This run uses the IHP SG13G2 PDK with a modified .lib file. The gates' delay, capacitance and power values were changed, so the results differ from those of the original IHP SG13G2. The other PDK files (.lef, .gds, wire RC) are unchanged.

## src/rtl/mod7_pkg.sv

```systemverilog
// Shared types and helpers for the mod-7 JK flip-flop driver.
// Holds the FSM state type, the count ceiling and the JK excitation and step functions.
package mod7_pkg;

   typedef enum logic [1:0] {
      IDLE  = 2'd0,
      DRIVE = 2'd1,
      CHECK = 2'd2
   } state_e;

   localparam logic [2:0] MOD7_MAX = 3'd6;

   // Returns {j, k} that moves one JK stage from q_bit to t_bit without toggling.
   function automatic logic [1:0] jk_excite(input logic q_bit, input logic t_bit);
      logic [1:0] jk;
      case ({q_bit, t_bit})
         2'b01:   jk = 2'b10;
         2'b10:   jk = 2'b01;
         default: jk = 2'b00;
      endcase
      return jk;
   endfunction

   function automatic logic [2:0] mod7_next(input logic [2:0] c, input logic up);
      logic [2:0] n;
      if (up) begin
         n = (c >= MOD7_MAX) ? 3'd0 : c + 3'd1;
      end else begin
         n = (c == 3'd0) ? MOD7_MAX : c - 3'd1;
      end
      return n;
   endfunction

endpackage

```

## src/rtl/tick_prescaler.sv

```systemverilog
// Divide-by-DIV prescaler: tick is high on the enabled cycle that completes DIV increments.
// The count restarts on clr or on its own tick.
module tick_prescaler #(
   parameter int unsigned DIV = 4
) (
   input  logic clk,
   input  logic rst_n,
   input  logic inc,
   input  logic clr,
   output logic tick
);

   localparam int unsigned CW = (DIV > 1) ? $clog2(DIV) : 1;
   localparam logic [CW-1:0] LAST = CW'(DIV - 1);

   logic [CW-1:0] cnt_q;
   logic [CW-1:0] cnt_d;

   assign tick = inc && (cnt_q == LAST);

   always_comb begin
      cnt_d = cnt_q;
      if (clr || tick) begin
         cnt_d = '0;
      end else if (inc) begin
         cnt_d = cnt_q + CW'(1);
      end
   end

   always_ff @(posedge clk) begin
      if (!rst_n) begin
         cnt_q <= '0;
      end else begin
         cnt_q <= cnt_d;
      end
   end

endmodule

```

## src/rtl/mod7_jk_driver.sv

```systemverilog
// Drives three external JK flip-flops through a mod-7 count sequence from a shadow count,
// then checks the stage feedback against that shadow and latches a sticky error on mismatch.
module mod7_jk_driver
   import mod7_pkg::*;
#(
   parameter int unsigned DIV = 4
) (
   input  logic       clk,
   input  logic       rst_n,
   input  logic       en,
   input  logic       up,
   input  logic       load,
   input  logic [2:0] load_val,
   input  logic [2:0] q,
   output logic [2:0] j,
   output logic [2:0] k,
   output logic       tc,
   output logic       err,
   output logic [2:0] cnt
);

   state_e     state_q;
   logic [2:0] cnt_q;
   logic [2:0] target_q;
   logic [2:0] j_q;
   logic [2:0] k_q;
   logic       tc_q;
   logic       err_q;

   logic       idle;
   logic       tick;
   logic       presc_inc;
   logic       presc_clr;
   logic       wrap;
   logic [2:0] load_tgt;
   logic [2:0] target_d;
   logic [2:0] exc_j;
   logic [2:0] exc_k;

   assign idle      = (state_q == IDLE);
   assign presc_inc = idle && en;
   assign presc_clr = idle && (load || tick);

   tick_prescaler #(
      .DIV (DIV)
   ) u_presc (
      .clk   (clk),
      .rst_n (rst_n),
      .inc   (presc_inc),
      .clr   (presc_clr),
      .tick  (tick)
   );

   assign load_tgt = (load_val == 3'd7) ? 3'd0 : load_val;
   assign target_d = load ? load_tgt : mod7_next(cnt_q, up);
   assign wrap     = up ? (cnt_q == MOD7_MAX) : (cnt_q == 3'd0);

   always_comb begin
      exc_j = '0;
      exc_k = '0;
      for (int i = 0; i < 3; i++) begin
         {exc_j[i], exc_k[i]} = jk_excite(q[i], target_d[i]);
      end
   end

   // Reset holds k high so the downstream stages are cleared while rst_n is low.
   always_ff @(posedge clk) begin
      if (!rst_n) begin
         state_q  <= IDLE;
         cnt_q    <= 3'd0;
         target_q <= 3'd0;
         j_q      <= 3'b000;
         k_q      <= 3'b111;
         tc_q     <= 1'b0;
         err_q    <= 1'b0;
      end else begin
         case (state_q)
            IDLE: begin
               j_q <= 3'b000;
               k_q <= 3'b000;
               if (load || tick) begin
                  state_q  <= DRIVE;
                  target_q <= target_d;
                  j_q      <= exc_j;
                  k_q      <= exc_k;
                  tc_q     <= !load && wrap;
               end
            end
            DRIVE: begin
               cnt_q   <= target_q;
               j_q     <= 3'b000;
               k_q     <= 3'b000;
               tc_q    <= 1'b0;
               state_q <= CHECK;
            end
            CHECK: begin
               if (q != cnt_q) begin
                  err_q <= 1'b1;
               end
               state_q <= IDLE;
            end
            default: begin
               state_q <= IDLE;
            end
         endcase
      end
   end

   assign j   = j_q;
   assign k   = k_q;
   assign tc  = tc_q;
   assign err = err_q;
   assign cnt = cnt_q;

endmodule

```

## config.mk

```make
export PLATFORM = ihp-sg13g2
export DESIGN_NAME = mod7_jk_driver
export DESIGN_NICKNAME = d
export VERILOG_FILES = /design/src/rtl/mod7_pkg.sv /design/src/rtl/tick_prescaler.sv /design/src/rtl/mod7_jk_driver.sv
export SDC_FILE = /design/constraint.sdc
export NUM_CORES = 1
export LEC_CHECK = 0
export BUFFER_PORTS_ARGS = -buffer_cell sg13g2_buf_2
export CAP_MARGIN = 0
export CORE_AREA = 35 35 98 101
export CTS_CLUSTER_DIAMETER = 100
export DETAILED_ROUTE_END_ITERATION = 12
export DIE_AREA = 0 0 133 136
export GPL_TIMING_DRIVEN = 0
export HOLD_SLACK_MARGIN = 0.06
export LIB_FILES = /design/modified/sg13g2_stdcell_typ_1p20V_25C.lib
export PLACE_DENSITY = 0.71
export SYNTH_ARGS = -nofsm -noshare
export SYNTH_HDL_FRONTEND = slang
export SYNTH_HIERARCHICAL = 1
export SYNTH_SLANG_ARGS = --single-unit
```

## constraint.sdc

```tcl
create_clock -name clk -period 2.7 [get_ports clk]
set_input_delay 0.54 -clock clk [delete_from_list [all_inputs] [get_ports clk]]
set_output_delay 0.54 -clock clk [all_outputs]
set_load 0.02 [all_outputs]
```

## ihp-sg13g2_excerpts/config.mk

```make
# Excerpt of ihp-sg13g2/config.mk
# A value set with ?= is a default, which the design's own settings replace.
export DONT_USE_CELLS += \
sg13g2_lgcp_1 \
sg13g2_sighold \
sg13g2_slgcp_1 \
sg13g2_dfrbp_2
export IO_PLACER_V ?= Metal2
export IO_PLACER_H ?= Metal3
export MIN_ROUTING_LAYER    ?= Metal2
export MAX_ROUTING_LAYER    ?= Metal5
```

## ihp-sg13g2_excerpts/tech.lef

```lef
# Excerpt of ihp-sg13g2/lef/sg13g2_tech.lef
LAYER Metal2
  TYPE ROUTING ;
  DIRECTION VERTICAL ;
  PITCH 0.48 ;
  WIDTH 0.20 ;
END Metal2
LAYER Metal3
  TYPE ROUTING ;
  DIRECTION HORIZONTAL ;
  PITCH 0.42 ;
  WIDTH 0.20 ;
END Metal3
LAYER Metal4
  TYPE ROUTING ;
  DIRECTION VERTICAL ;
  PITCH 0.48 ;
  WIDTH 0.20 ;
END Metal4
LAYER Metal5
  TYPE ROUTING ;
  DIRECTION HORIZONTAL ;
  PITCH 0.42 ;
  WIDTH 0.20 ;
END Metal5
# Excerpt of ihp-sg13g2/lef/sg13g2_stdcell.lef
SITE CoreSite
  CLASS CORE ;
  SIZE 0.48 BY 3.78 ;
END CoreSite
```

## ihp-sg13g2_excerpts/setRC.tcl

```tcl
# Excerpt of ihp-sg13g2/setRC.tcl
# Resistance in kohm and capacitance in pF, per um of wire. Final timing uses extracted values instead.
set_layer_rc -layer Metal2 -resistance 2.53519E-03 -capacitance 1.69121E-04
set_layer_rc -layer Metal3 -resistance 1.54329E-03 -capacitance 1.82832E-04
set_layer_rc -layer Metal4 -resistance 6.31424E-04 -capacitance 1.66454E-04
set_layer_rc -layer Metal5 -resistance 6.84051E-04 -capacitance 8.57431E-05
set_wire_rc -signal -resistance 2.07259E-03 -capacitance 1.73072E-04
set_wire_rc -clock -resistance 2.48603E-03 -capacitance 1.44812E-04
```

## ihp-sg13g2_excerpts/modified/cells.lib

```liberty
/* modified .lib: these are not the original PDK's values */
/* An excerpt, not the whole library; the values are the modified ones that the flow read. Cells:
   for some kinds of gate, the type with the most total area after synthesis of run 1. Some cells of
   the worst setup path after synthesis of run 1 are included. Delay tables are given for some arcs
   of that path, cut to the rows and columns near its slews and loads. Further tables are examples,
   with their first few index points only. Everything else is left out. */
/* /design/modified/sg13g2_stdcell_typ_1p20V_25C.lib (modified) */
library (sg13g2_stdcell_typ_1p20V_25C) {
  delay_model : table_lookup;
  capacitive_load_unit (1,pf);
  leakage_power_unit : "1pW";
  time_unit : "1ns";
  voltage_unit : "1V";
  input_threshold_pct_fall : 50;
  input_threshold_pct_rise : 50;
  nom_voltage : 1.2;
  output_threshold_pct_fall : 50;
  output_threshold_pct_rise : 50;
  slew_lower_threshold_pct_fall : 20;
  slew_lower_threshold_pct_rise : 20;
  slew_upper_threshold_pct_fall : 80;
  slew_upper_threshold_pct_rise : 80;
  power_lut_template (POWER_7x7ds1) {
    variable_1 : input_transition_time;
    variable_2 : total_output_net_capacitance;
  }
  lu_table_template (TIMING_DELAY_7x7ds1) {
    variable_1 : input_net_transition;
    variable_2 : total_output_net_capacitance;
  }
  power_lut_template (passive_POWER_7x1ds1) {
    variable_1 : input_transition_time;
  }
  cell (sg13g2_a21oi_1) {
    area : 9.072;
    cell_leakage_power : 70.9757;
    pin (Y) {
      direction : "output";
      function : "!((A1*A2)+B1)";
      timing () {
        related_pin : "A1";
        timing_sense : negative_unate;
        timing_type : combinational;
        cell_rise (TIMING_DELAY_7x7ds1) {
          index_1 ("0.0186, 0.0966, 0.174");
          index_2 ("0.001, 0.0234, 0.039");
          values ( \
            "0.0375282, 0.142962, 0.214989", \
            "0.0581182, 0.16893, 0.241295", \
            "0.0693893, 0.190762, 0.264048" \
          );
        }
      }
      internal_power () {
        related_pin : "B1";
        rise_power (POWER_7x7ds1) {
          index_1 ("0.0186, 0.0966, 0.174");
          index_2 ("0.001, 0.0234");
          values ( \
            "0.00275597, 0.00330585", \
            "0.00268293, 0.00300001", \
            "0.00287217, 0.00290594" \
          );
        }
      }
    }
    pin (A1) {
      direction : "input";
      capacitance : 0.00301392;
    }
    pin (A2) {
      direction : "input";
      capacitance : 0.00304949;
    }
    pin (B1) {
      direction : "input";
      capacitance : 0.00287829;
    }
  }
  cell (sg13g2_and2_1) {
    area : 9.072;
    cell_leakage_power : 105.96;
    pin (X) {
      direction : "output";
      function : "(A*B)";
    }
    pin (A) {
      direction : "input";
      capacitance : 0.00322905;
    }
    pin (B) {
      direction : "input";
      capacitance : 0.00322087;
    }
  }
  cell (sg13g2_and3_1) {
    area : 12.7008;
    pin (X) {
      direction : "output";
      function : "(A*B*C)";
      timing () {
        related_pin : "B";
        timing_sense : positive_unate;
        timing_type : combinational;
        cell_rise (TIMING_DELAY_7x7ds1) {
          index_1 ("0.0186, 0.0966");
          index_2 ("0.001, 0.0234");
          values ( \
            "0.0782928, 0.137912", \
            "0.102527, 0.162716" \
          );
        }
      }
    }
    pin (A) {
      direction : "input";
      capacitance : 0.00322036;
    }
    pin (B) {
      direction : "input";
      capacitance : 0.0031933;
    }
    pin (C) {
      direction : "input";
      capacitance : 0.00320355;
    }
  }
  cell (sg13g2_buf_8) {
    area : 23.5872;
    cell_leakage_power : 284.003;
    pin (X) {
      direction : "output";
      function : "A";
      timing () {
        related_pin : "A";
        timing_sense : positive_unate;
        timing_type : combinational;
        cell_rise (TIMING_DELAY_7x7ds1) {
          index_1 ("0.0186, 0.0966");
          index_2 ("0.001, 0.1872");
          values ( \
            "0.0625748, 0.144156", \
            "0.10492, 0.187818" \
          );
        }
      }
    }
    pin (A) {
      direction : "input";
      capacitance : 0.00839446;
    }
  }
  cell (sg13g2_dfrbpq_1) {
    area : 48.9888;
    cell_leakage_power : 275.679;
    pin (Q) {
      direction : "output";
      function : "IQ";
      timing () {
        related_pin : "CLK";
        timing_sense : non_unate;
        timing_type : rising_edge;
        cell_rise (TIMING_DELAY_7x7ds1) {
          index_1 ("0.0186, 0.0966");
          index_2 ("0.001, 0.0234, 0.039");
          values ( \
            "0.15006, 0.212694, 0.254277", \
            "0.186128, 0.249314, 0.291009" \
          );
        }
      }
    }
    pin (CLK) {
      direction : "input";
      capacitance : 0.00271429;
      internal_power () {
        rise_power (passive_POWER_7x1ds1) {
          index_1 ("0.0186, 0.0966, 0.174");
          values ( \
            "0.0142504, 0.013752, 0.0137861" \
          );
        }
      }
    }
    pin (D) {
      direction : "input";
      capacitance : 0.00139123;
    }
    pin (RESET_B) {
      direction : "input";
      capacitance : 0.00498493;
    }
    ff (IQ,IQN) {
      clear : "RESET_B'";
      clocked_on : "CLK";
      next_state : "D";
    }
  }
  cell (sg13g2_inv_1) {
    area : 5.4432;
    cell_leakage_power : 47.2524;
    pin (Y) {
      direction : "output";
      function : "!(A)";
    }
    pin (A) {
      direction : "input";
      capacitance : 0.00332624;
    }
  }
  cell (sg13g2_inv_2) {
    area : 7.2576;
    pin (Y) {
      direction : "output";
      function : "!(A)";
      timing () {
        related_pin : "A";
        timing_sense : negative_unate;
        timing_type : combinational;
        cell_rise (TIMING_DELAY_7x7ds1) {
          index_1 ("0.0186, 0.0966, 0.174");
          index_2 ("0.001, 0.0468, 0.078");
          values ( \
            "0.0225311, 0.106221, 0.160712", \
            "0.042416, 0.159662, 0.216338", \
            "0.0520714, 0.201732, 0.26521" \
          );
        }
      }
    }
    pin (A) {
      direction : "input";
      capacitance : 0.00658286;
    }
  }
  cell (sg13g2_mux2_1) {
    area : 18.144;
    cell_leakage_power : 115.779;
    pin (X) {
      direction : "output";
      function : "(!S*A0)+(S*A1)";
      timing () {
        related_pin : "A0";
        timing_sense : positive_unate;
        timing_type : combinational;
        cell_rise (TIMING_DELAY_7x7ds1) {
          index_1 ("0.0186, 0.0966, 0.174");
          index_2 ("0.001, 0.0234");
          values ( \
            "0.101869, 0.192928", \
            "0.147661, 0.239148", \
            "0.178822, 0.271461" \
          );
        }
      }
    }
    pin (A0) {
      direction : "input";
      capacitance : 0.0025303;
    }
    pin (A1) {
      direction : "input";
      capacitance : 0.002625;
    }
    pin (S) {
      direction : "input";
      capacitance : 0.00459578;
    }
  }
  cell (sg13g2_nand2b_2) {
    area : 14.5152;
    pin (Y) {
      direction : "output";
      function : "!(!A_N*B)";
      timing () {
        related_pin : "A_N";
        timing_sense : positive_unate;
        timing_type : combinational;
        cell_rise (TIMING_DELAY_7x7ds1) {
          index_1 ("0.0186, 0.0966");
          index_2 ("0.001, 0.0468");
          values ( \
            "0.0726534, 0.145766", \
            "0.114826, 0.188611" \
          );
        }
        cell_fall (TIMING_DELAY_7x7ds1) {
          index_1 ("0.0186, 0.0966, 0.174");
          index_2 ("0.001, 0.0468");
          values ( \
            "0.0901086, 0.201409", \
            "0.130954, 0.242495", \
            "0.158937, 0.271851" \
          );
        }
      }
    }
    pin (A_N) {
      direction : "input";
      capacitance : 0.0020897;
    }
    pin (B) {
      direction : "input";
      capacitance : 0.00533488;
    }
  }
  cell (sg13g2_nand3_1) {
    area : 9.072;
    cell_leakage_power : 39.2332;
    pin (Y) {
      direction : "output";
      function : "!(A*B*C)";
      internal_power () {
        related_pin : "C";
        rise_power (POWER_7x7ds1) {
          index_1 ("0.0186, 0.0966");
          index_2 ("0.001, 0.0234, 0.039");
          values ( \
            "0.0031433, 0.00315923, 0.00310628", \
            "0.00285954, 0.00301663, 0.00300888" \
          );
        }
      }
    }
    pin (A) {
      direction : "input";
      capacitance : 0.00273578;
    }
    pin (B) {
      direction : "input";
      capacitance : 0.00285902;
    }
    pin (C) {
      direction : "input";
      capacitance : 0.00283021;
    }
  }
  cell (sg13g2_nor2_1) {
    area : 7.2576;
    cell_leakage_power : 42.291;
    pin (Y) {
      direction : "output";
      function : "!(A+B)";
      timing () {
        related_pin : "A";
        timing_sense : negative_unate;
        timing_type : combinational;
        cell_fall (TIMING_DELAY_7x7ds1) {
          index_1 ("0.0186, 0.0966, 0.174");
          index_2 ("0.001, 0.0234");
          values ( \
            "0.0326911, 0.0996574", \
            "0.0668677, 0.160221", \
            "0.0864668, 0.206239" \
          );
        }
      }
    }
    pin (A) {
      direction : "input";
      capacitance : 0.00304068;
    }
    pin (B) {
      direction : "input";
      capacitance : 0.00291906;
    }
  }
  cell (sg13g2_nor2_2) {
    area : 10.8864;
    pin (Y) {
      direction : "output";
      function : "!(A+B)";
      timing () {
        related_pin : "B";
        timing_sense : negative_unate;
        timing_type : combinational;
        cell_fall (TIMING_DELAY_7x7ds1) {
          index_1 ("0.0186, 0.0966");
          index_2 ("0.001, 0.0234, 0.039");
          values ( \
            "0.0256842, 0.0618935, 0.0845714", \
            "0.0502233, 0.113165, 0.142272" \
          );
        }
      }
    }
    pin (A) {
      direction : "input";
      capacitance : 0.00580332;
    }
    pin (B) {
      direction : "input";
      capacitance : 0.00560432;
    }
  }
  cell (sg13g2_o21ai_1) {
    area : 9.072;
    cell_leakage_power : 73.4512;
    pin (Y) {
      direction : "output";
      function : "!((A1+A2)*B1)";
      timing () {
        related_pin : "A1";
        timing_sense : negative_unate;
        timing_type : combinational;
        cell_rise (TIMING_DELAY_7x7ds1) {
          index_1 ("0.0186, 0.0966");
          index_2 ("0.001, 0.0234, 0.039");
          values ( \
            "0.0721888, 0.241517, 0.357463", \
            "0.102976, 0.276515, 0.392766" \
          );
        }
      }
    }
    pin (A1) {
      direction : "input";
      capacitance : 0.00421444;
    }
    pin (A2) {
      direction : "input";
      capacitance : 0.00417575;
    }
    pin (B1) {
      direction : "input";
      capacitance : 0.00401204;
    }
  }
  cell (sg13g2_or2_1) {
    area : 9.072;
    cell_leakage_power : 64.3412;
    pin (X) {
      direction : "output";
      function : "(A+B)";
      timing () {
        related_pin : "A";
        timing_sense : positive_unate;
        timing_type : combinational;
        cell_rise (TIMING_DELAY_7x7ds1) {
          index_1 ("0.0186, 0.0966");
          index_2 ("0.001, 0.0234, 0.039");
          values ( \
            "0.0614397, 0.133352, 0.180694", \
            "0.101948, 0.174431, 0.22183" \
          );
        }
      }
    }
    pin (A) {
      direction : "input";
      capacitance : 0.00261688;
    }
    pin (B) {
      direction : "input";
      capacitance : 0.00243495;
    }
  }
  cell (sg13g2_tiehi) {
    area : 7.2576;
    cell_leakage_power : 50.5175;
    pin (L_HI) {
      direction : "output";
      function : "1";
    }
  }
  cell (sg13g2_xnor2_1) {
    area : 14.5152;
    cell_leakage_power : 161.657;
    pin (Y) {
      direction : "output";
      function : "!(A^B)";
      timing () {
        related_pin : "A";
        timing_sense : non_unate;
        timing_type : combinational;
        cell_rise (TIMING_DELAY_7x7ds1) {
          index_1 ("0.0186, 0.0966, 0.174");
          index_2 ("0.001, 0.0234, 0.039");
          values ( \
            "0.0462367, 0.158453, 0.234895", \
            "0.0696471, 0.185796, 0.262547", \
            "0.0841901, 0.209412, 0.286827" \
          );
        }
      }
    }
    pin (A) {
      direction : "input";
      capacitance : 0.00624019;
    }
    pin (B) {
      direction : "input";
      capacitance : 0.00564802;
    }
  }
}
```

# results with the modified .lib
; ---- Yosys cells after proc, flatten, opt, wreduce, memory -nomap -nowiden
; Index checks and enable logic that the tools add are counted.
[word_totals]
regBits = 18
inputBits = 11
out_inout_bits = 11
elab_cells = 57
[classes]
n_addsub = 3
magnitude_cmp = 1
eq_ne = 13
mux = 17
n_bitwise = 1
reduce_logical = 14
[op_table]
columns = operator, n
row1 = $mux W3, 7
row2 = $pmux W2 S2, 4
row3 = $pmux W3 S2, 2
row4 = $eq A2 B2 Y1 const B, 5
row5 = $eq A2 B1 Y1 const B, 4
row6 = $eq A3 B3 Y1 const B, 2
row7 = $reduce_and A2 Y1, 3
row8 = $logic_and A1 B1 Y1, 4
row9 = $add A3 B1 Y3 const B, 1
row10 = $ge A3 B3 Y1 const B, 1
row11 = $logic_not A3 Y1, 1
row12 = $ne A3 B3 Y1, 1
row13 = $sub A3 B1 Y3 const B, 1
row14 = $add A2 B1 Y2 const B, 1
row15 = $logic_not A2 Y1, 1
row16 = $logic_or A1 B1 Y1, 2
row17 = $mux W1, 2
row18 = $mux W2, 1
row19 = $ne A2 B1 Y1 const B, 1
row20 = $pmux W1 S2, 1
row21 = $reduce_bool A2 Y1, 1
row22 = $reduce_or A2 Y1, 1
row23 = $logic_not A1 Y1, 1
row24 = $not A1 Y1, 1

; ---- Logic depth before layout (Yosys ltp)
; Gate-level depths: netlist of run 1.
[depth]
word_depth = 8
mapped_depth = 9
depth_no_buf = 8

; ---- Modules after synthesis
; The synthesis of run 1 kept the hierarchy.
[modules_own_cells]
columns = module, instances, cells_per_inst, area_each_um2, seq_area_each_um2
row1 = mod7_jk_driver, 1, 110, 1778.0, 783.8
row2 = tick_prescaler, 1, 10, 190.5, 98.0

; ---- Least setup slack after synthesis of run 1
; No wires, ideal clock.
[synth_path]
path_type = input to register
from = input port en
to = register u_presc.cnt_q[0]
setup_time_ns = 0.115
arrival_ns = 1.223
t_required_ns = 2.585
setup_slack_ns = 1.362
stages = 8
path_buffers = 1
cell_sequence = and2_1 > and3_1 > nor2_2 > nand2b_2 > inv_2 > buf_8 > nand2b_2 > nor2_1
[synth_via]
elab_chain_cells = 6
[synth_lines]
columns = element, line_no
row1 = "start, declared", mod7_jk_driver.sv:10  ; input logic en,
row2 = $logic_and A1 B1 Y1, mod7_jk_driver.sv:41  ; assign presc_inc = idle && en;
row3 = $logic_and A1 B1 Y1, tick_prescaler.sv:19  ; assign tick = inc && (cnt_q == LAST);
row4 = net tick, mod7_jk_driver.sv:31  ; logic tick;
row5 = $logic_or A1 B1 Y1, mod7_jk_driver.sv:42  ; assign presc_clr = idle && (load || tick);
row6 = $logic_and A1 B1 Y1, mod7_jk_driver.sv:42
row7 = net presc_clr, mod7_jk_driver.sv:33  ; logic presc_clr;
row8 = $logic_or A1 B1 Y1, tick_prescaler.sv:23  ; if (clr || tick) begin
row9 = $reduce_or A2 Y1 (no source line), n/a
row10 = "end signal, assigned", tick_prescaler.sv:34  ; cnt_q <= cnt_d;
row11 = "end, declared", tick_prescaler.sv:16  ; logic [CW-1:0] cnt_q;
; The timed path passes the listed nets, and every way through them passes these cells.
; A chain may end at the register's enable or synchronous reset.

; ---- Final worst setup path of run 1
[layout_path]
from = register state_q[0]
to = register tc_q (netlist: tc)
[layout_via]
elab_chain_cells = 6
word_cells_on_any_way = 9
cone_classes = eq/ne (2) / mux (1) / reduce/logical (6)
[layout_lines]
columns = element, line_no
row1 = "start, declared", mod7_jk_driver.sv:22  ; state_e state_q;
row2 = "start signal, assigned", mod7_jk_driver.sv:69  ; state_q <= IDLE;
row3 = "start signal, assigned", mod7_jk_driver.sv:82  ; state_q <= DRIVE;
row4 = "start signal, assigned", mod7_jk_driver.sv:94  ; state_q <= CHECK;
row5 = $logic_not A2 Y1, mod7_jk_driver.sv:40  ; assign idle = (state_q == IDLE);
row6 = $logic_and A1 B1 Y1, mod7_jk_driver.sv:41
row7 = net presc_inc, mod7_jk_driver.sv:32  ; logic presc_inc;
row8 = $logic_and A1 B1 Y1, tick_prescaler.sv:19
row9 = net tick, mod7_jk_driver.sv:31
row10 = $logic_or A1 B1 Y1, mod7_jk_driver.sv:81  ; if (load || tick) begin
row11 = $ne A2 B1 Y1 (no source line), n/a
row12 = $reduce_and A2 Y1 (no source line), n/a
row13 = "end signal, assigned", mod7_jk_driver.sv:86  ; tc_q <= !load && wrap;
row14 = "end, declared", mod7_jk_driver.sv:27  ; logic tc_q;
; The timed path passes the listed nets, and every way through them passes these cells.

; ---- Cells and area after synthesis of run 1, for the excerpt's cell types
[synth_cells_by_type]
columns = lib_cell, n, area_um2
row1 = dfrbpq_1, 18, 881.8
row2 = a21oi_1, 10, 90.7
row3 = nand3_1, 10, 90.7
row4 = and2_1, 9, 81.6
row5 = buf_8, 3, 70.8
row6 = xnor2_1, 4, 58.1
row7 = mux2_1, 3, 54.4
row8 = nor2_1, 7, 50.8
row9 = o21ai_1, 5, 45.4
row10 = nand2b_2, 3, 43.5
row11 = nor2_2, 3, 32.7
row12 = or2_1, 2, 18.1
row13 = tiehi, 2, 14.5
row14 = and3_1, 1, 12.7
row15 = inv_1, 2, 10.9
row16 = inv_2, 1, 7.3
row17 = types not in the excerpt (16), 37, 404.5
row18 = total, 120, 1968.5

; ---- Slew, load and delay along the worst setup path after synthesis of run 1
; No wires, ideal clock.
[synth_launch]
path_type = input to register
port_arrival_ns = 0.5400
[synth_path_arcs]
columns = lib_cell, pins, edges, input_slew_ns, load_pF, cell_delay_ns, out_arrival_ns
row1 = and2_1, A->X, rise->rise, 0.0000, 0.0149, 0.0800, 0.6200
row2 = and3_1, B->X, rise->rise, 0.0580, 0.0117, 0.1191, 0.7391
row3 = nor2_2, B->Y, rise->fall, 0.0516, 0.0077, 0.0503, 0.7893
row4 = nand2b_2, A_N->Y, fall->fall, 0.0332, 0.0120, 0.1246, 0.9139
row5 = inv_2, A->Y, fall->rise, 0.0646, 0.0174, 0.0714, 0.9853
row6 = buf_8, A->X, rise->rise, 0.0630, 0.0322, 0.1005, 1.0858
row7 = nand2b_2, A_N->Y, rise->rise, 0.0351, 0.0088, 0.0940, 1.1798
row8 = nor2_1, A->Y, rise->fall, 0.0388, 0.0014, 0.0429, 1.2226
[synth_path_end]
arrival_ns = 1.2226
t_required_ns = 2.5850
setup_slack_ns = 1.3624

# results with the modified .lib
==> summary.txt, run 1 <==
Run status
  – Status: finished, final reports clean

Floorplan
  – Die width: 133 um
  – DIE AREA: 18100 um2
  – CORE AREA: 3800 um2
  – FP Rows: 16
  – I/O pin count: 22
  – # Taps: 0
  – Starting Density: 51.8%
  – Die height: 136 um

Setup path
  – Worst Path Required: 2.80 ns
  – CP startpoint kind: flip-flop
  – Critical path peak fanout: 8
  – Crit Path Class: flip-flop to flip-flop
  – Worst path arrival time: 1.65 ns
  – Worst path cell trace: nor2_2 > and2_1 > and3_1 > nor2_2 > nand2b_2 > inv_2 > buf_8 > buf_1 > nand3b_1 > a21oi_1
  – Slowest cell on crit path: dfrbpq_1
  – Endpoint class of the critical path: flip-flop
  – Top cell by count, worst path: nor2_2
  – Max incr delay on CP: 0.23 ns

Global routing
  – Metal4 Track Usage GR: 0%
  – Initial antenna violation count: 0
  – Metal2 Use GR: 7.05%
  – Pin count of the biggest net entering global routing: 9
  – Number of global-route vias before repair: 956
  – First-pass GRT wire length: 6.07 mm
  – Metal3 GRT Util: 5.75%
  – Grt ovf: 0
  – Total GRT Usage: 3.17%
  – Busiest metal layer after global routing: Metal2

Synthesis
  – Sequential-to-total area share from yosys stat: 44.8%
  – Top-count cell post-synth: dfrbpq_1
  – Post-synth top area share: 44.8%
  – Largest area contributor in the netlist: dfrbpq_1
  – Number of synthesized register bits: 18
  – Top cells by area, synth: dfrbpq_1 45%, a21oi_1 4.6%, nand3_1 4.6%
  – Mapped Area: 1970 um2
  – Top cells by count, synth: 18 x dfrbpq_1, 10 x a21oi_1, 10 x nand3_1
  – Synthesized instance count: 120
  – Synth cell types: 32
  – Dominant synthesized flop cell: dfrbpq_1
  – Synth Area per Inst: 16.4 um2
  – Synth warn: 4

Timing
  – Max-slew headroom: 92.1%
  – Sum Neg Setup Slack: 0 ns
  – Hold Fails Final Rpt: 0
  – Worst-Margin Slew: 0.199 ns
  – Max-fanout violation count: 0
  – Tmin final: 1.55 ns
  – Worst Skew: 0.00925 ns
  – Period utilization: 57.5%
  – Endpoints failing setup: 0
  – RSZ-0062 raised after global routing: false
  – Slew Viols, Final: 0
  – Max Clock Freq: 0.644 GHz

Detailed routing
  – Detail-routed net length per standard cell: 23.4 um
  – Drt total wl: 4.00 mm
  – Vias per cell: 5.41
  – Via Count: 925
  – DRT iter0 DRCs: 40
  – Remaining routing DRC violations: 0
  – Drt pass-1 iters: 4
  – Routed Antenna Nets: 0

Clocking
  – H-tree depth: 2
  – Clk buf depth: 2
  – Post-CTS setup buffer count: 0
  – Cts bufs inserted: 5
  – Post-CTS Hold Buffers: 0
  – Cts repair resizes: 0
  – Clock slew at reported path FFs: 0.07 ns
  – Skew-Pair Late Insertion Delay: 0.22 ns
  – CTS tree: done
  – Root Buffer: buf_2
  – CTS Sinks: 18

Final layout
  – Fillcell total: 222
  – Nets@finish: 182
  – Area delta synth->final: 21.4%
  – Diode count: 0
  – Reg area: 882 um2
  – Final design utilization: 62.8%
  – Multi-input logic area: 956 um2
  – Fraction of layout cells with a size suffix above 1: 24.6%

Hold path
  – HP Class: flip-flop to flip-flop

Place
  – Post-detail-place hpwl: 3.36 mm
  – # port buffers: 21
  – RePlAce Congestion: 0.491

Pwr
  – Post-route total power: 0.742 mW
  – Leakage: 74.4 nW
  – Worst vdd ir: 2.11 mV
  – PD cells: 311 nW/um2

Flow run
  – # Max-Cap Violations: 0
## metrics by stage
| step | hold WS [ns] | instance area [um2] | setup WS, ns | std cells |
|---|---|---|---|---|
| detailed placement | 0.270 | 2330 | 0.943 | 164 |
| finish | 0.282 | 2390 | 1.15 | 171 |
| global route | 0.303 | 2390 | 1.01 | 171 |
| CTS | 0.286 | 2390 | 1.14 | 171 |
| floorplan | 0.295 | 2080 | 1.36 | 136 |
| global placement | 0.262 | 2280 | 1.18 | 157 |
## where the power goes
part / total, mW / switching (mW) / internal [mW]
clock network: 0.162 / 0.0582 / 0.103
registers: 0.486 / 0.00564 / 0.480
logic: 0.0947 / 0.0393 / 0.0554
total: 0.742 / 0.103 / 0.639
## layout by cell type (no fill, tap or decap), drive strengths merged
| cell type | Yosys | routed |
|---|---|---|
| dfrbpq | 18 | 18 |
| nand2b | 3 | 3 |
| or2 | 2 | 2 |
| inv | 4 | 4 |
| o21ai | 5 | 5 |
| nor2b | 5 | 5 |
| a21oi | 10 | 10 |
| nand3b | 5 | 5 |
| and3 | 1 | 1 |
| xor2 | 1 | 1 |
| nor2 | 10 | 10 |
| mux2 | 3 | 3 |
| a21o | 5 | 5 |
| nand4 | 4 | 4 |
| or3 | 1 | 1 |
| and2 | 9 | 9 |
| xnor2 | 4 | 4 |
| a22oi | 2 | 2 |
| and4 | 1 | 1 |
| nand3 | 10 | 10 |
| nand2 | 6 | 6 |
| nor3 | 2 | 2 |
| tiehi | 2 | 18 |
| buf | 5 | 40 |
| nor4 | 2 | 2 |
## cell families after synthesis
kind of cell | count (synthesis) | share of synthesized area (%)
XOR/XNOR | 5 | 3.69
AO/OA/AOI/OAI | 22 | 11.2
multiplexers | 3 | 2.77
other | 2 | 0.737
buffers and inverters | 9 | 5.90
flip-flops | 18 | 44.8
AND/OR/NAND/NOR | 61 | 30.9
## registers in the layout, indices dropped and copies added (netlist names)
register and count:
cnt 3, err 1, target_q 3, tc 1
j 3, k 3, state_q 2, u_presc/cnt_q 2
## critical path: cells and delay by family (launching register included)
family	cells	cell delay [ns]
buf+inv	3	0.40
flops	1	0.23
simple gates	6	0.74
compound gates	1	0.07
## routing by layer
metal / wire length, um / share of wire [%]
Metal3: 1980 / 50
Metal2: 1970 / 49
Metal4: 53 / 1.3
Metal5: 0 / 0
## final timing paths
check                  start   to  slack [ns]  cells past startpoint
hold / removal           err  err        0.28                      2
hold reg to reg          err  err        0.28                      2
setup reg to reg  state_q[0]   tc        1.15                     10
setup / recovery  state_q[0]   tc        1.15                     10
## area by class of cell
type / count / share of cell area [%]
repair buffers: 28 / 10.1
multi-input cells: 91 / 40.0
plain buffers: 5 / 3.64
clock buffers: 7 / 2.66
tie cells: 18 / 5.47
flip-flops and latches: 18 / 36.9
inverters: 4 / 1.21
Power figures use the tool's default switching activity.
==> run 2, diff against run 1 <==
CORE_AREA = default   (was 35 35 98 101)
CORE_MARGIN = 35   (was default)
CORE_UTILIZATION = 50   (was default)
DIE_AREA = default   (was 0 0 133 136)
PLACE_DENSITY = 0.74   (was 0.71)
clock period = 1.3 ns   (was 2.7 ns; I/O delays follow)
# results with the modified .lib
==> run 2 against run 1 <==
Effect of this change: sequential share of layout area fell by 1.4 points; register-to-register slack got worse by 1.1 ns; via count is 7.4% higher; critical endpoint unchanged.
==> summary.txt, run 2 (synthesized netlist as in run 1, its figures left out) <==
Run status
  – Status: finished, final reports clean

Floorplan
  – CORE AREA: 3540 um2
  – # Taps: 0
  – FP Rows: 15
  – Starting Density: 55.6%
  – Die height: 133 um
  – DIE AREA: 17600 um2
  – Die width: 133 um
  – I/O pin count: 22

Final layout
  – Nets@finish: 193
  – Non-Filler Instances: 182
  – Most frequent cells in the layout: 29 x buf_2, 18 x buf_1, 18 x tiehi
  – Fraction of layout cells with a size suffix above 1: 25.8%
  – Most common cell after layout, fill and taps aside: buf_2
  – Diode count: 0
  – Fillcell total: 182
  – Area delta synth->final: 26.7%

Timing
  – Sum Neg Setup Slack: 0 ns
  – Worst-Margin Slew: 0.195 ns
  – Worst Skew: 0.00556 ns
  – Endpoints failing setup: 0
  – Max-fanout violation count: 0
  – Period utilization: 96.5%
  – Setup WS post-layout: 0.0458 ns
  – Hold Fails Final Rpt: 0
  – Max Clock Freq: 0.797 GHz
  – Max-slew headroom: 92.2%
  – Tmin final: 1.25 ns
  – Slew Viols, Final: 0
  – Min Hold Slack: 0.275 ns

Pwr
  – PD cells: 630 nW/um2
  – Leakage: 56.8 nW
  – Worst vdd ir: 6.47 mV

Global routing
  – Grt ovf: 0
  – First-pass GRT wire length: 6.34 mm
  – Number of global-route vias before repair: 961
  – Total GRT Usage: 3.29%
  – Pin count of the biggest net entering global routing: 9
  – Initial antenna violation count: 0

Clocking
  – Skew-Pair Late Insertion Delay: 0.21 ns
  – CTS Sinks: 18
  – Clock slew at reported path FFs: 0.06 ns
  – CTS tree: done
  – H-tree depth: 2
  – Cts bufs inserted: 5
  – Post-CTS Hold Buffers: 0
  – Clk buf depth: 2
  – Root Buffer: buf_2

Detailed routing
  – Routed Antenna Nets: 0
  – Routed wl Metal3: 2.04 mm
  – Drt total wl: 4.31 mm
  – Detail-routed net length per standard cell: 23.7 um
  – Drt pass-1 iters: 4
  – Metal2 wire length: 2.09 mm
  – Remaining routing DRC violations: 0
  – Metal4 routed WL: 177 um
  – DRT iter0 DRCs: 50
  – Via Count: 993
  – Vias per cell: 5.46

Setup path
  – Slowest cell on crit path: dfrbpq_2
  – Worst path cell trace: nor2_2 > and2_2 > and3_2 > nor2_2 > nand2b_2 > inv_4 > buf_8 > buf_8 > nand3b_1 > a21oi_1
  – Endpoint class of the critical path: flip-flop
  – CP startpoint kind: flip-flop
  – Worst path arrival time: 1.35 ns
  – Max incr delay on CP: 0.19 ns
  – Critical path peak fanout: 8
  – Crit Path Class: flip-flop to flip-flop
  – Worst Path Required: 1.39 ns

Place
  – # port buffers: 21
  – Dpl cells: 164
  – RePlAce Congestion: 0.493
  – Pre-CTS setup slack: -0.234 ns
  – Post-detail-place hpwl: 3.40 mm

Flow run
  – # Max-Cap Violations: 0

Hold path
  – HP Class: input port to flip-flop
==> run 2: changes by cell type in the layout (fill, tap and decap cells not counted), sizes merged <==
cell  delta
buf     +11
==> run 2: final timing paths <==
kind | from | to | slack [ns] | cells past startpoint
max | state_q[1] | tc | 0.05 | 10
min | rst_n | u_presc/cnt_q[1] | 0.28 | 3
max reg2reg | state_q[1] | tc | 0.05 | 10
min reg2reg | err | err | 0.28 | 2
==> run 2: area by class of cell <==
class	count	area, um2	share of cell area [%]
inverters	4	32.7	1.31
multi-input cells	91	958	38.4
plain buffers	5	87.1	3.49
flip-flops and latches	18	885	35.5
tie cells	18	131	5.24
clock buffers	7	63.5	2.55
repair buffers	39	337	13.5
==> run 2: through the flow <==
step	cell area, um2	util (%)	power (mW)
after floorplan	2080	-	1.15
after global placement	2280	64.3	1.21
after detailed placement	2330	65.7	1.23
after CTS	2440	68.9	1.57
after global routing	2490	70.5	1.62
final	2490	70.5	1.57
==> run 2: timing repair <==
action	CTS	global route
setup buffers	3	8
pin swaps	1	3
hold endpoints to repair	0	0
resized for setup	7	1
setup endpoints to repair	7	7
==> run 2: where the power goes <==
part	internal, mW	switching, mW	total (mW)
Combinational	0.138	0.0905	0.229
Sequential	0.999	0.0108	1.01
Clock	0.215	0.118	0.333
Total	1.35	0.219	1.57
==> run 2: layer usage <==
metal	up-vias	share of wire, %	global-route usage (%)
Metal5	-	0	0
Metal4	0	4.1	0
Metal3	35	47	5.56
Metal2	420	49	7.84
Metal1	538	-	-
==> run 2: critical path, delay by kind of cell, from the launching register on <==
family,cells,cell delay [ns]
DFF,1,0.19
AOI/OAI and AO/OA,1,0.07
and+or+nand+nor,6,0.64
buffers and inverters,3,0.23
==> run 3, diff against run 2 <==
CORE_MARGIN = default   (was 35)
# results with the modified .lib
==> run 3 against run 2 <==
Effect of this change: power about the same; worst hold slack gained 0.0015 ns; fmax grew 1.7%; first-iteration DRC count rose to 3.1 times the previous value; critical endpoint unchanged.
==> summary.txt, run 3 (synthesized netlist as in run 1, its figures left out) <==
Run status
  – Status: finished, final reports clean

Pwr
  – PD cells: 634 nW/um2
  – Leakage: 71.2 nW
  – Sw Share: 14.2%
  – Internal power: 1.35 mW
  – Comb pwr share: 14.1%
  – Flop pwr share: 64.3%
  – Switching pwr: 0.224 mW
  – Post-route total power: 1.57 mW
  – Clock power frac: 21.6%
  – Worst vdd ir: 4.83 mV

Final layout
  – Reg area: 885 um2
  – Fraction of layout cells with a size suffix above 1: 26.1%
  – Final design utilization: 65.7%
  – Design area: 2480 um2
  – Diode count: 0
  – Nets@finish: 191
  – Most frequent cells in the layout: 29 x buf_2, 18 x tiehi, 16 x buf_1, 16 x dfrbpq_1
  – Most common cell after layout, fill and taps aside: buf_2
  – Fillcell total: 198
  – Multi-input logic area: 958 um2
  – Area delta synth->final: 26.0%

Floorplan
  – FP Rows: 16
  – Starting Density: 52.2%
  – Die height: 97.7 um
  – Die width: 97.7 um
  – I/O pin count: 22
  – CORE AREA: 3770 um2
  – DIE AREA: 9550 um2
  – # Taps: 0

Setup path
  – Crit Path Class: flip-flop to flip-flop
  – Reg2reg start: state_q[1]
  – RR Endpoint: tc
  – Worst path arrival time: 1.34 ns
  – R2r setup slk: 0.07 ns
  – Cells on worst reg2reg path: 10
  – Worst Path Required: 1.40 ns
  – Endpoint class of the critical path: flip-flop
  – Critical path peak fanout: 8
  – CP startpoint kind: flip-flop

Detailed routing
  – Remaining routing DRC violations: 0
  – Routed Antenna Nets: 0
  – DRT iter0 DRCs: 153
  – Drt total wl: 4.08 mm
  – Drt pass-1 iters: 4
  – Via Count: 1049
  – Vias per cell: 5.83
  – Detail-routed net length per standard cell: 22.7 um

Timing
  – Hold Fails Final Rpt: 0
  – Tmin final: 1.23 ns
  – Worst-Margin Slew: 0.196 ns
  – Max Clock Freq: 0.811 GHz
  – Slew Viols, Final: 0
  – Max-slew headroom: 92.2%
  – Period utilization: 94.9%
  – Endpoints failing setup: 0
  – Worst Skew: 0.00671 ns
  – Max-fanout violation count: 0

Global routing
  – Initial antenna violation count: 0
  – Grt ovf: 0
  – First-pass GRT wire length: 6.38 mm
  – Number of global-route vias before repair: 979
  – Total GRT Usage: 6.40%
  – Pin count of the biggest net entering global routing: 9

Hold path
  – Hold EP: u_presc/cnt_q[0]
  – Hold Crit Start: rst_n
  – Hold Crit Depth: 3
  – HP Class: input port to flip-flop

Clocking
  – Clock slew at reported path FFs: 0.06 ns
  – Skew-Pair Late Insertion Delay: 0.22 ns
  – Clk buf depth: 2
  – CTS tree: done
  – Cts bufs inserted: 5
  – H-tree depth: 2
  – CTS Sinks: 18
  – Root Buffer: buf_2

Flow run
  – # Max-Cap Violations: 0

Place
  – RePlAce Congestion: 0.496
  – Post-detail-place hpwl: 3.00 mm
  – # port buffers: 21
  – Placed Instance Area: 2330 um2
[run 3: cell count changes in the layout (fill, tap and decap cells not counted)]
cell,before,now
buf_1,18,16
[run 3: metrics by stage]
| stage | setup WS, ns | hold WS, ns | cells | TNS, ns |
|---|---|---|---|---|
| 2_1_floorplan | 0.184 | 0.295 | 136 | 0 |
| 3_3_place_gp | 0.0175 | 0.267 | 157 | 0 |
| 3_5_place_dp | -0.199 | 0.276 | 164 | -1.03 |
| 4_1_cts | 0.00554 | 0.271 | 174 | 0 |
| 5_1_grt | -0.00913 | 0.253 | 180 | -0.00913 |
| 6_report | 0.0667 | 0.277 | 180 | 0 |
[run 3: cell type report]
| type | count | share of cell area, % |
|---|---|---|
| Buffer | 5 | 3.51 |
| Sequential cell | 18 | 35.7 |
| Inverter | 4 | 1.32 |
| Tie cell | 18 | 5.27 |
| Timing Repair Buffer | 37 | 13.0 |
| Multi-Input combinational cell | 91 | 38.6 |
| Clock buffer | 7 | 2.56 |
[run 3: power groups by stage]
stage / registers (mW) / clock network (mW) / logic [mW]
finish: 1.01 / 0.339 / 0.222
global route: 1.01 / 0.370 / 0.238
CTS: 1.01 / 0.341 / 0.208
detailed placement: 1.03 / 0 / 0.196
global placement: 1.03 / 0 / 0.184
floorplan: 1.03 / 0 / 0.119
[run 3: timing repair]
item,CTS,global route
endpoints found under the setup margin,7,7
setup buffers,3,6
pin swaps,1,3
gates resized for setup,5,3
hold buffers,0,0
endpoints found under the hold margin,0,0
cloned,0,0
[run 3: routing by layer]
| layer | part of all wire (%) | routed length, um | track usage, % | up-vias |
|---|---|---|---|---|
| Metal1 | - | - | - | 533 |
| Metal2 | 53 | 2180 | 18.0 | 462 |
| Metal3 | 40 | 1650 | 8.67 | 52 |
| Metal4 | 6.0 | 244 | 0.262 | 2 |
| Metal5 | 0.22 | 9 | 0 | - |
[run 3: how the worst max path moves through the flow]
stage	startpoint	to	slack [ns]
2_1_floorplan	state_q[0]	u_presc/cnt_q[0]	0.18
3_3_place_gp	state_q[0]	tc	0.02
5_1_grt	state_q[1]	tc	-0.009
3_5_place_dp	state_q[0]	tc	-0.20
4_1_cts	state_q[1]	tc	0.006
6_report	state_q[1]	tc	0.07
[run 3: critical path: stages, from the launching register on]
cell and delay [ns]:
dfrbpq_2 0.20, nor2_2 0.08, and2_2 0.10, and3_2 0.12, nor2_2 0.06, nand2b_2 0.15, inv_4 0.05, buf_8 0.08
buf_8 0.08, nand3b_1 0.12, a21oi_1 0.07
